--- src/rtl/if_id_frontend.sv ---
// Fetch front end: PC register, IF/ID register and ID/EX control register.
// Applies hazard-unit hold/bubble and branch/jump redirects, with saturating debug counters.
module if_id_frontend #(
    parameter logic [31:0] RESET_PC = 32'h0000_3000,
    parameter int          CTRL_W   = 10,
    parameter int          CNT_W    = 16
) (
    input  logic              clk,
    input  logic              rst,
    input  logic              pc_ifwrite,
    input  logic              stall,
    input  logic              branch_taken_ex,
    input  logic [31:0]       branch_target_ex,
    input  logic              jump_id,
    input  logic [31:0]       jump_target_id,
    input  logic [31:0]       imem_rdata,
    input  logic [CTRL_W-1:0] ctrl_id,
    output logic [31:0]       imem_addr,
    output logic [31:0]       pc,
    output logic [31:0]       ifid_instr,
    output logic [31:0]       ifid_pc_plus4,
    output logic              ifid_valid,
    output logic [CTRL_W-1:0] idex_ctrl,
    output logic              idex_valid,
    output logic [CNT_W-1:0]  stall_cnt,
    output logic [CNT_W-1:0]  flush_cnt
);

    logic [31:0] pc_plus4;
    logic        jump_accepted;
    logic        bubble;

    assign pc_plus4      = pc + 32'd4;
    assign imem_addr     = pc;
    // A jump only counts while fetch is allowed to move; otherwise it is re-presented later.
    assign jump_accepted = jump_id && pc_ifwrite && !branch_taken_ex;
    assign bubble        = branch_taken_ex || stall;

    // NOTE: all state uses non-blocking assignments so every register samples pre-edge values.
    always_ff @(posedge clk) begin
        if (rst) begin
            pc            <= RESET_PC;
            ifid_instr    <= '0;
            ifid_pc_plus4 <= '0;
            ifid_valid    <= 1'b0;
            idex_ctrl     <= '0;
            idex_valid    <= 1'b0;
            stall_cnt     <= '0;
            flush_cnt     <= '0;
        end else begin
            if (branch_taken_ex) begin
                pc            <= branch_target_ex;
                ifid_instr    <= '0;
                ifid_pc_plus4 <= '0;
                ifid_valid    <= 1'b0;
            end else if (pc_ifwrite) begin
                if (jump_id) begin
                    pc            <= jump_target_id;
                    ifid_instr    <= '0;
                    ifid_pc_plus4 <= '0;
                    ifid_valid    <= 1'b0;
                end else begin
                    pc            <= pc_plus4;
                    ifid_instr    <= imem_rdata;
                    ifid_pc_plus4 <= pc_plus4;
                    ifid_valid    <= 1'b1;
                end
            end

            if (bubble) begin
                idex_ctrl  <= '0;
                idex_valid <= 1'b0;
            end else begin
                idex_ctrl  <= ifid_valid ? ctrl_id : '0;
                idex_valid <= ifid_valid;
            end

            if (stall && !branch_taken_ex && (stall_cnt != '1))
                stall_cnt <= stall_cnt + 1'b1;
            if ((branch_taken_ex || jump_accepted) && (flush_cnt != '1))
                flush_cnt <= flush_cnt + 1'b1;
        end
    end

endmodule
--- config.mk ---
export PLATFORM = ihp-sg13g2
export DESIGN_NAME = if_id_frontend
export DESIGN_NICKNAME = d
export VERILOG_FILES = /design/src/rtl/if_id_frontend.sv
export SDC_FILE = /design/constraint.sdc
export NUM_CORES = 1
export LEC_CHECK = 0
export ABC_AREA = 1
export BUFFER_PORTS_ARGS = -buffer_cell sg13g2_buf_4
export CORE_UTILIZATION = 54
export DETAILED_ROUTE_END_ITERATION = 16
export HOLD_SLACK_MARGIN = 0.15
export PLACE_DENSITY = 0.91
export SLEW_MARGIN = 20
export SYNTH_ARGS = -nofsm -noshare
export SYNTH_HDL_FRONTEND = slang
export SYNTH_SLANG_ARGS = --single-unit
--- constraint.sdc ---
create_clock -name clk -period 3.7 [get_ports clk]
set_input_delay 0.37 -clock clk [delete_from_list [all_inputs] [get_ports clk]]
set_output_delay 0.37 -clock clk [all_outputs]
set_load 0.1 [all_outputs]
# Word level (Yosys, flattened, before mapping)
# Cells that the tools add are included.
# Widths: inputs -> output; s select.
# op_classes
add_sub_neg	3
mul	0
div	0
order_cmp	0
n_eq_ne	2
shift	0
n_mux	6
bitwise	1
n_reduce_logical	12
# ops
op	count
$mux 32	5
$add 16x1->16 const B	2
$add 32x3->32 const B	1
$ne 16x16->1 const B	2
$logic_and 1x1->1	5
$reduce_or 2->1	2
$reduce_or 3->1	1
$logic_or 1x1->1	2
$reduce_bool 2->1	1
$logic_not 1->1	1
$mux 1	1
$not 1->1	1
# word_totals
ff_bits	140
latch_bits	0
mem_bits_rw	0
rom_bits	0
inputBits	112
output_inout_bits	172
n_memories	0

# Longest topological paths before layout
# Gate-level depths: netlist of the first run.
# logic_depth
ltp_word	4
ltp_mapped	21
mapped_depth_nobuf	21

# Worst setup path before layout of the first run
# Ideal clock, no wire load.
# synth_timing
kind	flip-flop to flip-flop
from	reg pc[3], in the netlist imem_addr[3]
to	reg ifid_pc_plus4[31]
t_arrival_ns	2.606
required_time_ns	3.574
slack_ns	0.968
path_stages_with_launch	15
synth_period_minus_slack_ns	2.732
path_cell_list	dfrbpq_1 > nand2_2 > nor3_2 > nand4_1 > nor3_2 > nand4_1 > nor3_2 > nand4_1 > nor3_2 > nand4_1 > nor3_2 > nand3_1 > nand2b_1 > nand3_1 > a21oi_1
# synth_via
elab_chain_cells	2
# synth_lines
item	line	rtl
from (decl)	19	output logic [31:0] pc,
from (signal assigned)	52	pc <= branch_target_ex;
from (signal assigned)	58	pc <= jump_target_id;
from (signal assigned)	63	pc <= pc_plus4;
$add 32x3->32	33	assign pc_plus4 = pc + 32'd4;
$mux 32	57	if (jump_id) begin
to (signal assigned)	65	ifid_pc_plus4 <= pc_plus4;
to (decl)	21	output logic [31:0] ifid_pc_plus4,
# Every way passes these cells.
# A chain may end at the register's enable or synchronous reset.

# Worst setup path after layout of the first run
# layout_timing
from	reg pc[3], in the netlist imem_addr[3]
to	reg pc[28], in the netlist imem_addr[28]
# layout_via
elab_chain_cells	4
# layout_lines
item	line	rtl
$add 32x3->32	33	
$mux 32	57	
$mux 32	56	end else if (pc_ifwrite) begin
$mux 32	51	if (branch_taken_ex) begin
# Every way passes these cells. The select of a mux whose other input is x is not followed.

==> reports/results.ini, run 1 <==
[status]
status=complete, but fails checks
violations=max-fanout violations

[pwr]
pwr-share-clk_pct=40.8
switchingPower_mw=1.01
max-vdd-ir-drop_v=0.00438
p_leak_nw=396
p_seq_share_pct=46.6
p_int_mw=3.57
sw_frac_of_total_pct=22.1
combPwrFrac_pct=12.6
powerDensity_nw_per_um2=244

[sta]
layout_setup_ws_ns=0.686
fin_tns_setup_ns=0
finalHoldViolCount=0
skew_ns=0.0136
period_minus_slack_ns=3.01
finalSetupViolCount=0
drv_fanout=1
worst_slew_margin_rel_pct=85.6
rsz0062_at_grt=no
worst_slew_pin_slew_ns=0.360
maxSlewViolCount=0
timing.fmax_mhz=332
min_period_over_period_pct=81.5
fin_hold_ws_ns=0.193

[clocking]
cts_resized=0
cts.htree.levels=5
postCtsHoldBufs=10
clock-sinks=140
path_clk_slew_ns=0.03
numCtsBuffers=49
cts_setup_buffers=0
clockBufferDepth=3
tritoncts=done
root_buffer=buf_8
clk_latency_ns=0.38

[synthesis]
yosysSeqAreaShare_pct=57.1
synth.distinct_cells=25
syn_inst=731
synth_seq_cells=140
yosys_most_used_dff=dfrbpq_1
synth_area_um2=12000
yosys_warnings=1
syn_area_per_cell_um2=16.4

[routing]
drtIter0Drc=511
wl_um=37400
post_drt_wl_per_cell_um=30.9
routed-via-count=7145
via_per_inst=5.91
postRouteAntennaNets=0
drtPass1Iterations=5
remaining_drc_errors=0

[floorplanning]
initial_utilization_pct=54.7
die-area_um2=33900
fp.coreArea_um2=21900
die_height_um=184
tap_cells=0
ioPinCount=284
num_rows=39
die_w_um=184

[grt]
grt_max_degree=17
grt_pass1_vias=6941
overflow=0
grt_pass1_wl_um=53500
antenna_found_initial=0
grt_usage_pct=14.2

[worst_setup_path]
r2r_cells=14
r2r_slack_ns=0.69
rr_startpoint=imem_addr[3]
r2r_end=imem_addr[28]
startpoint_type=flop
cp-startpoint=imem_addr[3]
setup.worst_path.class=flop to flop
crit_path_end_kind=flop
arrival_ns=3.26
cp_data_required_time_ns=3.95
critical_path_peak_fanout=8

[min_path]
whs_path_depth=3
min_to=ifid_instr[25]
hold_path.class=primary input to flop
hp-start=imem_rdata[25]

[place]
place_ws_ns=0.802
dp.final_hpwl_um=26700
gp_congestion=0.607
io_buffers=283

[finish]
diodes=0
fillers=682
final_common_cell=buf_4
final_cell_mix=buf_4 (283), dfrbpq_1 (140), tiehi (140), nor2_1 (104), inv_1 (74)
area_growth_pct=56.1
drive_gt1_share_pct=28.0
final_nets=1310
final_core_util_pct=85.5

[run]
maxCapViolations=0

cell families (layout without fill, tap and decap cells):
kind of cell	count (synthesis)	count (layout)	share of synthesized area, %
other	1	140	0.0604
buffers and inverters	135	473	7.30
XOR/XNOR	9	9	1.09
AO/OA/AOI/OAI	174	174	15.7
flip-flops	140	140	57.1
AND/OR/NAND/NOR	272	272	18.7
final cells by class:
| class | count | area, um^2 | share of cell area [%] |
|---|---|---|---|
| Inverter | 62 | 337 | 1.80 |
| Tie cell | 140 | 1020 | 5.42 |
| Clock buffer | 49 | 1500 | 8.02 |
| Clock inverter | 12 | 65.3 | 0.348 |
| Sequential cell | 140 | 6860 | 36.6 |
| Multi-Input combinational cell | 455 | 4270 | 22.8 |
| Timing Repair Buffer | 350 | 4700 | 25.1 |
worst max-delay path by stage:
stage | endpoint | slack (ns)
CTS | imem_addr[28] | 0.69
global route | imem_addr[28] | 0.31
floorplan | ifid_pc_plus4[31] | 0.97
detailed placement | imem_addr[28] | 0.80
global placement | ifid_pc_plus4[28] | 1.06
finish | imem_addr[28] | 0.69
worst max-delay path, stage by stage (launching register included):
cell and delay [ns]:
dfrbpq_1 0.24, nand2_2 0.10, nor3_2 0.16, nand4_1 0.25
nor3_2 0.20, nand4_1 0.26, nor3_2 0.17, nand4_1 0.25
nor3_2 0.22, nand4_1 0.30, nor3_2 0.29, nand2_1 0.16
nand2_1 0.06, nand4_1 0.15, nand2b_1 0.08
metrics by stage:
stage / instances / power (mW) / area (um^2)
detailed placement: 1135 / 2.70 / 17000
floorplan: 870 / 2.50 / 13000
global placement: 1135 / 2.69 / 17000
global route: 1208 / 4.68 / 18800
finish: 1208 / 4.58 / 18800
CTS: 1206 / 4.56 / 18700
layer usage:
metal / part of all wire (%) / track usage, % / vias to the layer above / wire length [um]
Metal1: - / - / 3427 / -
Metal2: 54 / 38.2 / 3372 / 20300
Metal3: 39 / 20.1 / 337 / 14800
Metal4: 6.0 / 0.821 / 9 / 2250
Metal5: 0.17 / 0 / - / 64
power groups by stage:
| stage | registers (mW) | logic [mW] | clock network, mW |
|---|---|---|---|
| finish | 2.14 | 0.576 | 1.87 |
| global route | 2.14 | 0.600 | 1.94 |
| CTS | 2.14 | 0.565 | 1.86 |
| detailed placement | 2.15 | 0.552 | 0 |
| global placement | 2.15 | 0.545 | 0 |
| floorplan | 2.29 | 0.215 | 0 |
sequential cells by signal (all words and copies together), names as in the netlist:
signal and cells:
idex_valid 1, ifid_instr 32, flush_cnt 16, stall_cnt 16
idex_ctrl 10, ifid_pc_plus4 32, imem_addr 32, ifid_valid 1
synthesized netlist by cell type, types with 2 or more instances:
master / instances / area [um^2]
dfrbpq_1: 140 / 6860
nor2_1: 104 / 755
buf_1: 71 / 515
inv_1: 62 / 337
a22oi_1: 55 / 597
nand2_1: 53 / 385
o21ai_1: 40 / 363
a21oi_1: 39 / 354
a221oi_1: 38 / 552
nor3_1: 38 / 345
nor2b_1: 31 / 281
nand3_1: 17 / 154
nand2b_1: 10 / 90.7
nand4_1: 7 / 76.2
xnor2_1: 7 / 102
nor3_2: 5 / 81.6
and2_1: 3 / 27.2
a21o_1: 2 / 25.4
and3_1: 2 / 25.4
xor2_1: 2 / 29.0
Power figures use the tool's default switching activity.
==> inputs of run 2 (changes only) <==
--- a/config.mk
+++ b/config.mk
@@ -7,10 +7,10 @@
 export LEC_CHECK = 0
 export ABC_AREA = 1
 export BUFFER_PORTS_ARGS = -buffer_cell sg13g2_buf_4
-export CORE_UTILIZATION = 54
+export CORE_UTILIZATION = 50
 export DETAILED_ROUTE_END_ITERATION = 16
 export HOLD_SLACK_MARGIN = 0.15
-export PLACE_DENSITY = 0.91
+export PLACE_DENSITY = 0.85
 export SLEW_MARGIN = 20
 export SYNTH_ARGS = -nofsm -noshare
 export SYNTH_HDL_FRONTEND = slang
==> constraint.sdc (replaced) <==
create_clock -name clk -period 2.9 [get_ports clk]
set_input_delay 0.29 -clock clk [delete_from_list [all_inputs] [get_ports clk]]
set_output_delay 0.29 -clock clk [all_outputs]
set_load 0.1 [all_outputs]
==> run 2 against run 1 <==
The run still ends with max-fanout violations unresolved. Clock skew down 0.00055 ns. Clock power up 27%. Total power up 28%. Register-to-register slack worse by 0.63 ns. Via count up 2.9%. Routed wire length up 4.0%. Flip-flop and latch count unchanged. Sequential power up 28%. Global-route usage about the same. Combinational power up 33%. Largest cell class unchanged.
==> reports/results.ini, run 2 (synthesized netlist as in run 1, its figures left out) <==
[min_path]
hold_path.class=primary input to flop
hp-start=jump_target_id[1]

[grt]
overflow=0
metal3_usage_pct=19.7
use_metal2_pct=38.5
grt_pass1_vias=7127
antenna_found_initial=0
grt-busiest-layer=Metal2
grt_max_degree=17
grt_pass1_wl_um=56900
grt_usage_pct=14.2
grtUsagemetal4_pct=0.976

[sta]
drv_fanout=1
timing.fmax_mhz=351
worst_slew_pin_slew_ns=0.383
finalSetupViolCount=0
worst_slew_margin_rel_pct=84.7
finalHoldViolCount=0
fin_tns_setup_ns=0
min_period_over_period_pct=98.1
maxSlewViolCount=0
period_minus_slack_ns=2.85
fin_hold_ws_ns=0.160
skew_ns=0.0130

[worst_setup_path]
rr_startpoint=imem_addr[3]
setup.worst_path.class=flop to flop
slowest_stage=nand4_1
critical_path_peak_fanout=8
crit_chain=nand2_2 -> nor3_2 -> nand4_1 -> buf_2 -> nor3_2 -> nand4_1 -> nor3_2 -> nand4_1 -> buf_2 -> nor3_2 -> nand4_1 -> buf_2 -> nor3_2 -> buf_8 -> nand3_1 -> nand2_1 -> nand3_1 -> a21oi_1
cpPeakStageDelay_ns=0.24
arrival_ns=3.09
startpoint_type=flop
cp-startpoint=imem_addr[3]
crit_path_end_kind=flop
crit_top_cell=nor3_2
cp_data_required_time_ns=3.14

[status]
violations=max-fanout violations
status=complete, but fails checks

[routing]
routed-via-count=7349
wl_metal2_um=20700
via_per_inst=5.84
remaining_drc_errors=0
postRouteAntennaNets=0
drtPass1Iterations=4
drtIter0Drc=655
post_drt_wl_per_cell_um=30.9
metal4_length_um=2840
wl_um=38900
route.metal3.wl_um=15300

[place]
dpl_cell_area_um2=17000
dp.final_hpwl_um=27800
io_buffers=283
gp_congestion=0.631

[finish]
drive_gt1_share_pct=27.3
stdcell_area_um2=19500
area_growth_pct=62.1
final_nets=1361
final_common_cell=buf_4
final_cell_mix=buf_4 (283), dfrbpq_1 (140), tiehi (140), nor2_1 (104), inv_1 (74)
final_core_util_pct=83.3
diodes=0

[floorplanning]
die_height_um=190
fp.coreArea_um2=23400
initial_utilization_pct=51.4
tap_cells=0
die_w_um=190
die-area_um2=36100
num_rows=40
ioPinCount=284

[pwr]
p_leak_nw=445
p_total_mw=5.88
max-vdd-ir-drop_v=0.00412
powerDensity_nw_per_um2=302

[clocking]
clockBufferDepth=3
cts_resized=0
clock-sinks=140
path_clk_slew_ns=0.03
clk_latency_ns=0.37
cts.htree.levels=5
root_buffer=buf_8
tritoncts=done
numCtsBuffers=49

[run]
maxCapViolations=0

## run 2: cell types whose count changed in the layout (fill, tap and decap cells not counted), sizes merged
cell / before / now
dlygate4sd3: 12 / 47
buf: 387 / 403
## run 2: final cells by class
class | instances | area (um^2)
sequential | 140 | 6860
timing repair buffer | 401 | 5420
multi-input combinational | 455 | 4270
fill | 798 | 3900
clock buffer | 49 | 1500
tie | 140 | 1020
inverter | 62 | 337
clock inverter | 12 | 65.3
## run 2: routing by layer
metal	up-vias	part of all wire, %
Metal5	-	0.031
Metal4	2	7.3
Metal3	359	39
Metal2	3468	53
Metal1	3520	-
## run 2: final timing paths
kind | end | slack (ns) | cells past startpoint
max | imem_addr[29] | 0.05 | 18
min | imem_addr[1] | 0.16 | 3
max reg2reg | imem_addr[29] | 0.05 | 18
min reg2reg | ifid_pc_plus4[16] | 0.30 | 2
## run 2: repair_timing
action | CTS | global route
hold endpoints to repair | 46 | 1
endpoints found under the setup margin | 8 | 18
setup buffers | 1 | 12
hold buffers | 45 | 2
pin swaps | 2 | 6
## run 2: critical path: cells and delay by family (launching register included)
| kind | cells | cell delay, ns |
|---|---|---|
| flip-flops | 1 | 0.23 |
| AO/OA/AOI/OAI | 1 | 0.09 |
| AND/OR/NAND/NOR | 13 | 1.90 |
| buffers and inverters | 4 | 0.49 |
## run 2: through the flow
stage	cells	setup slack, ns
floorplan	870	0.168
global placement	1138	0.156
detailed placement	1138	-0.0142
CTS	1245	0.0213
global route	1259	-0.137
finish	1259	0.0539
## run 2: where the power goes
| part | internal, mW | switching (mW) | total, mW |
|---|---|---|---|
| Sequential | 2.68 | 0.0439 | 2.73 |
| Combinational | 0.248 | 0.519 | 0.768 |
| Clock | 1.65 | 0.737 | 2.38 |
| Total | 4.58 | 1.30 | 5.88 |
==> inputs of run 3 (changes only) <==
--- a/config.mk
+++ b/config.mk
@@ -7,10 +7,12 @@
 export LEC_CHECK = 0
 export ABC_AREA = 1
 export BUFFER_PORTS_ARGS = -buffer_cell sg13g2_buf_4
-export CORE_UTILIZATION = 50
+export CELL_PAD_IN_SITES_DETAIL_PLACEMENT = 1
+export CELL_PAD_IN_SITES_GLOBAL_PLACEMENT = 1
+export CORE_UTILIZATION = 38
 export DETAILED_ROUTE_END_ITERATION = 16
 export HOLD_SLACK_MARGIN = 0.15
-export PLACE_DENSITY = 0.85
+export PLACE_DENSITY = 0.84
 export SLEW_MARGIN = 20
 export SYNTH_ARGS = -nofsm -noshare
 export SYNTH_HDL_FRONTEND = slang
==> run 3 against run 2 <==
The flow still finishes with violations (max-fanout violations). Register-to-register slack better by 0.15 ns. Largest power group unchanged. Clock power about the same. Combinational power is essentially flat. Critical path type unchanged.
==> reports/results.ini, run 3 (synthesized netlist as in run 1, its figures left out) <==
[min_path]
hp-start=branch_target_ex[2]
min_to=imem_addr[2]
whs_path_depth=3
hold_path.class=primary input to flop

[routing]
postRouteAntennaNets=0
wl_um=41000
post_drt_wl_per_cell_um=32.6
route.metal3.wl_um=16700
drtPass1Iterations=5
routed-via-count=7014
via_per_inst=5.58
metal4_length_um=1610
remaining_drc_errors=0
wl_metal2_um=22800
drtIter0Drc=442

[clocking]
numCtsBuffers=49
tritoncts=done
path_clk_slew_ns=0.03
clockBufferDepth=3
root_buffer=buf_8
clock-sinks=140
clk_latency_ns=0.37
cts.htree.levels=5

[floorplanning]
die_w_um=213
initial_utilization_pct=39.0
num_rows=46
ioPinCount=284
fp.coreArea_um2=30800
die-area_um2=45300
die_height_um=213
tap_cells=0

[sta]
worst_slew_margin_rel_pct=78.1
skew_ns=0.00584
finalHoldViolCount=0
min_period_over_period_pct=93.0
period_minus_slack_ns=2.70
timing.fmax_mhz=371
finalSetupViolCount=0
maxSlewViolCount=0
drv_fanout=1
fin_hold_ws_ns=0.175
worst_slew_pin_slew_ns=0.550

[pwr]
p_total_mw=5.88
powerDensity_nw_per_um2=303
max-vdd-ir-drop_v=0.00464
p_leak_nw=748

[worst_setup_path]
slowest_stage=nand4_1
arrival_ns=2.93
rr_startpoint=imem_addr[3]
crit_family=simple AND/OR/NAND/NOR gates
startpoint_type=flop
cpPeakStageDelay_ns=0.26
crit_top_cell=nor3_2
crit_path_end_kind=flop
crit_chain=nand2_2 -> nor3_2 -> nand4_1 -> nor3_2 -> nand4_1 -> buf_2 -> nor3_2 -> nand4_1 -> nor3_2 -> nand4_1 -> nor3_2 -> buf_8 -> nand2_1 -> nand2b_1 -> nand3_1 -> o21ai_1
crit_buf_inv=2
critical_path_peak_fanout=8
cp_data_required_time_ns=3.13
setup.worst_path.class=flop to flop
r2r_cells=16
r2r_end=ifid_pc_plus4[30]
r2r_slack_ns=0.20

[grt]
overflow=0
grt_max_degree=17
grt_pass1_wl_um=59200
grt_pass1_vias=7300
grt_usage_pct=11.9
antenna_found_initial=0

[place]
dp.final_hpwl_um=29900
io_buffers=283
gp_congestion=0.590

[finish]
drive_gt1_share_pct=27.1
diodes=0
area_growth_pct=61.8
fillers=1988
final_common_cell=buf_4
final_cell_mix=buf_4 (283), dfrbpq_1 (140), tiehi (140), nor2_1 (104), inv_1 (74)
final_nets=1359

[run]
maxCapViolations=0

[status]
violations=max-fanout violations
status=complete, but fails checks

==> run 3: cell count changes in the layout (fill, tap and decap cells not counted) <==
cell	previous run	this run
buf_1	65	68
dlygate4sd3_1	47	45
buf_2	5	2
==> run 3: worst max path at each step <==
stage	startpoint	end	slack, ns	cells after the start
2_1_floorplan	imem_addr[3]	ifid_pc_plus4[31]	0.17	14
3_3_place_gp	imem_addr[3]	ifid_pc_plus4[31]	0.17	14
3_5_place_dp	imem_addr[4]	imem_addr[31]	-0.03	14
4_1_cts	imem_addr[4]	imem_addr[31]	0.01	15
5_1_grt	imem_addr[3]	ifid_pc_plus4[30]	-0.05	16
6_report	imem_addr[3]	ifid_pc_plus4[30]	0.20	16
==> run 3: stage by stage <==
stage | instance area (um^2) | utilization [%] | worst slack, ns | TNS, ns | instances
after floorplan | 13000 | - | 0.168 | 0 | 870
after global placement | 17000 | 55.1 | 0.168 | 0 | 1133
after detailed placement | 17000 | 55.1 | -0.0294 | -0.0920 | 1133
after CTS | 19300 | 62.7 | 0.0126 | 0 | 1240
after global routing | 19400 | 63.1 | -0.0510 | -0.0709 | 1257
final | 19400 | 63.1 | 0.202 | 0 | 1257
==> run 3: final cells by class <==
type	count	area (um^2)	share of cell area, %
clock buffers	49	1500	7.74
clock inverters	12	65.3	0.336
inverters	62	337	1.74
multi-input cells	455	4270	22.0
flip-flops and latches	140	6860	35.3
tie cells	140	1020	5.23
repair buffers	399	5380	27.7
==> run 3: worst register-to-register path: cells and delay by family (launching register included) <==
family          cells  stage delay, ns
buf+inv             2            0.25
compound gates      1            0.07
simple gates       13            2.02
flops               1            0.23
==> run 3: report_power, final <==
group,internal (mW),total [mW],switching (mW)
registers,2.68,2.73,0.0446
logic,0.246,0.769,0.523
clock network,1.65,2.38,0.737
==> run 3: what timing repair did <==
item / CTS / global route
resized for setup: 0 / 0
setup buffers: 1 / 17
hold endpoints to repair: 46 / 0
pin swaps: 2 / 9
hold buffers: 45 / 0
endpoints found under the setup margin: 8 / 16
==> run 3: metal layers <==
metal   track usage (%)  vias to the layer above  share of wire, %
Metal5                0                        -            0.0073
Metal4            0.508                        2               3.9
Metal3             17.0                      168                41
Metal2             31.7                     3325                55
Metal1                -                     3519                 -
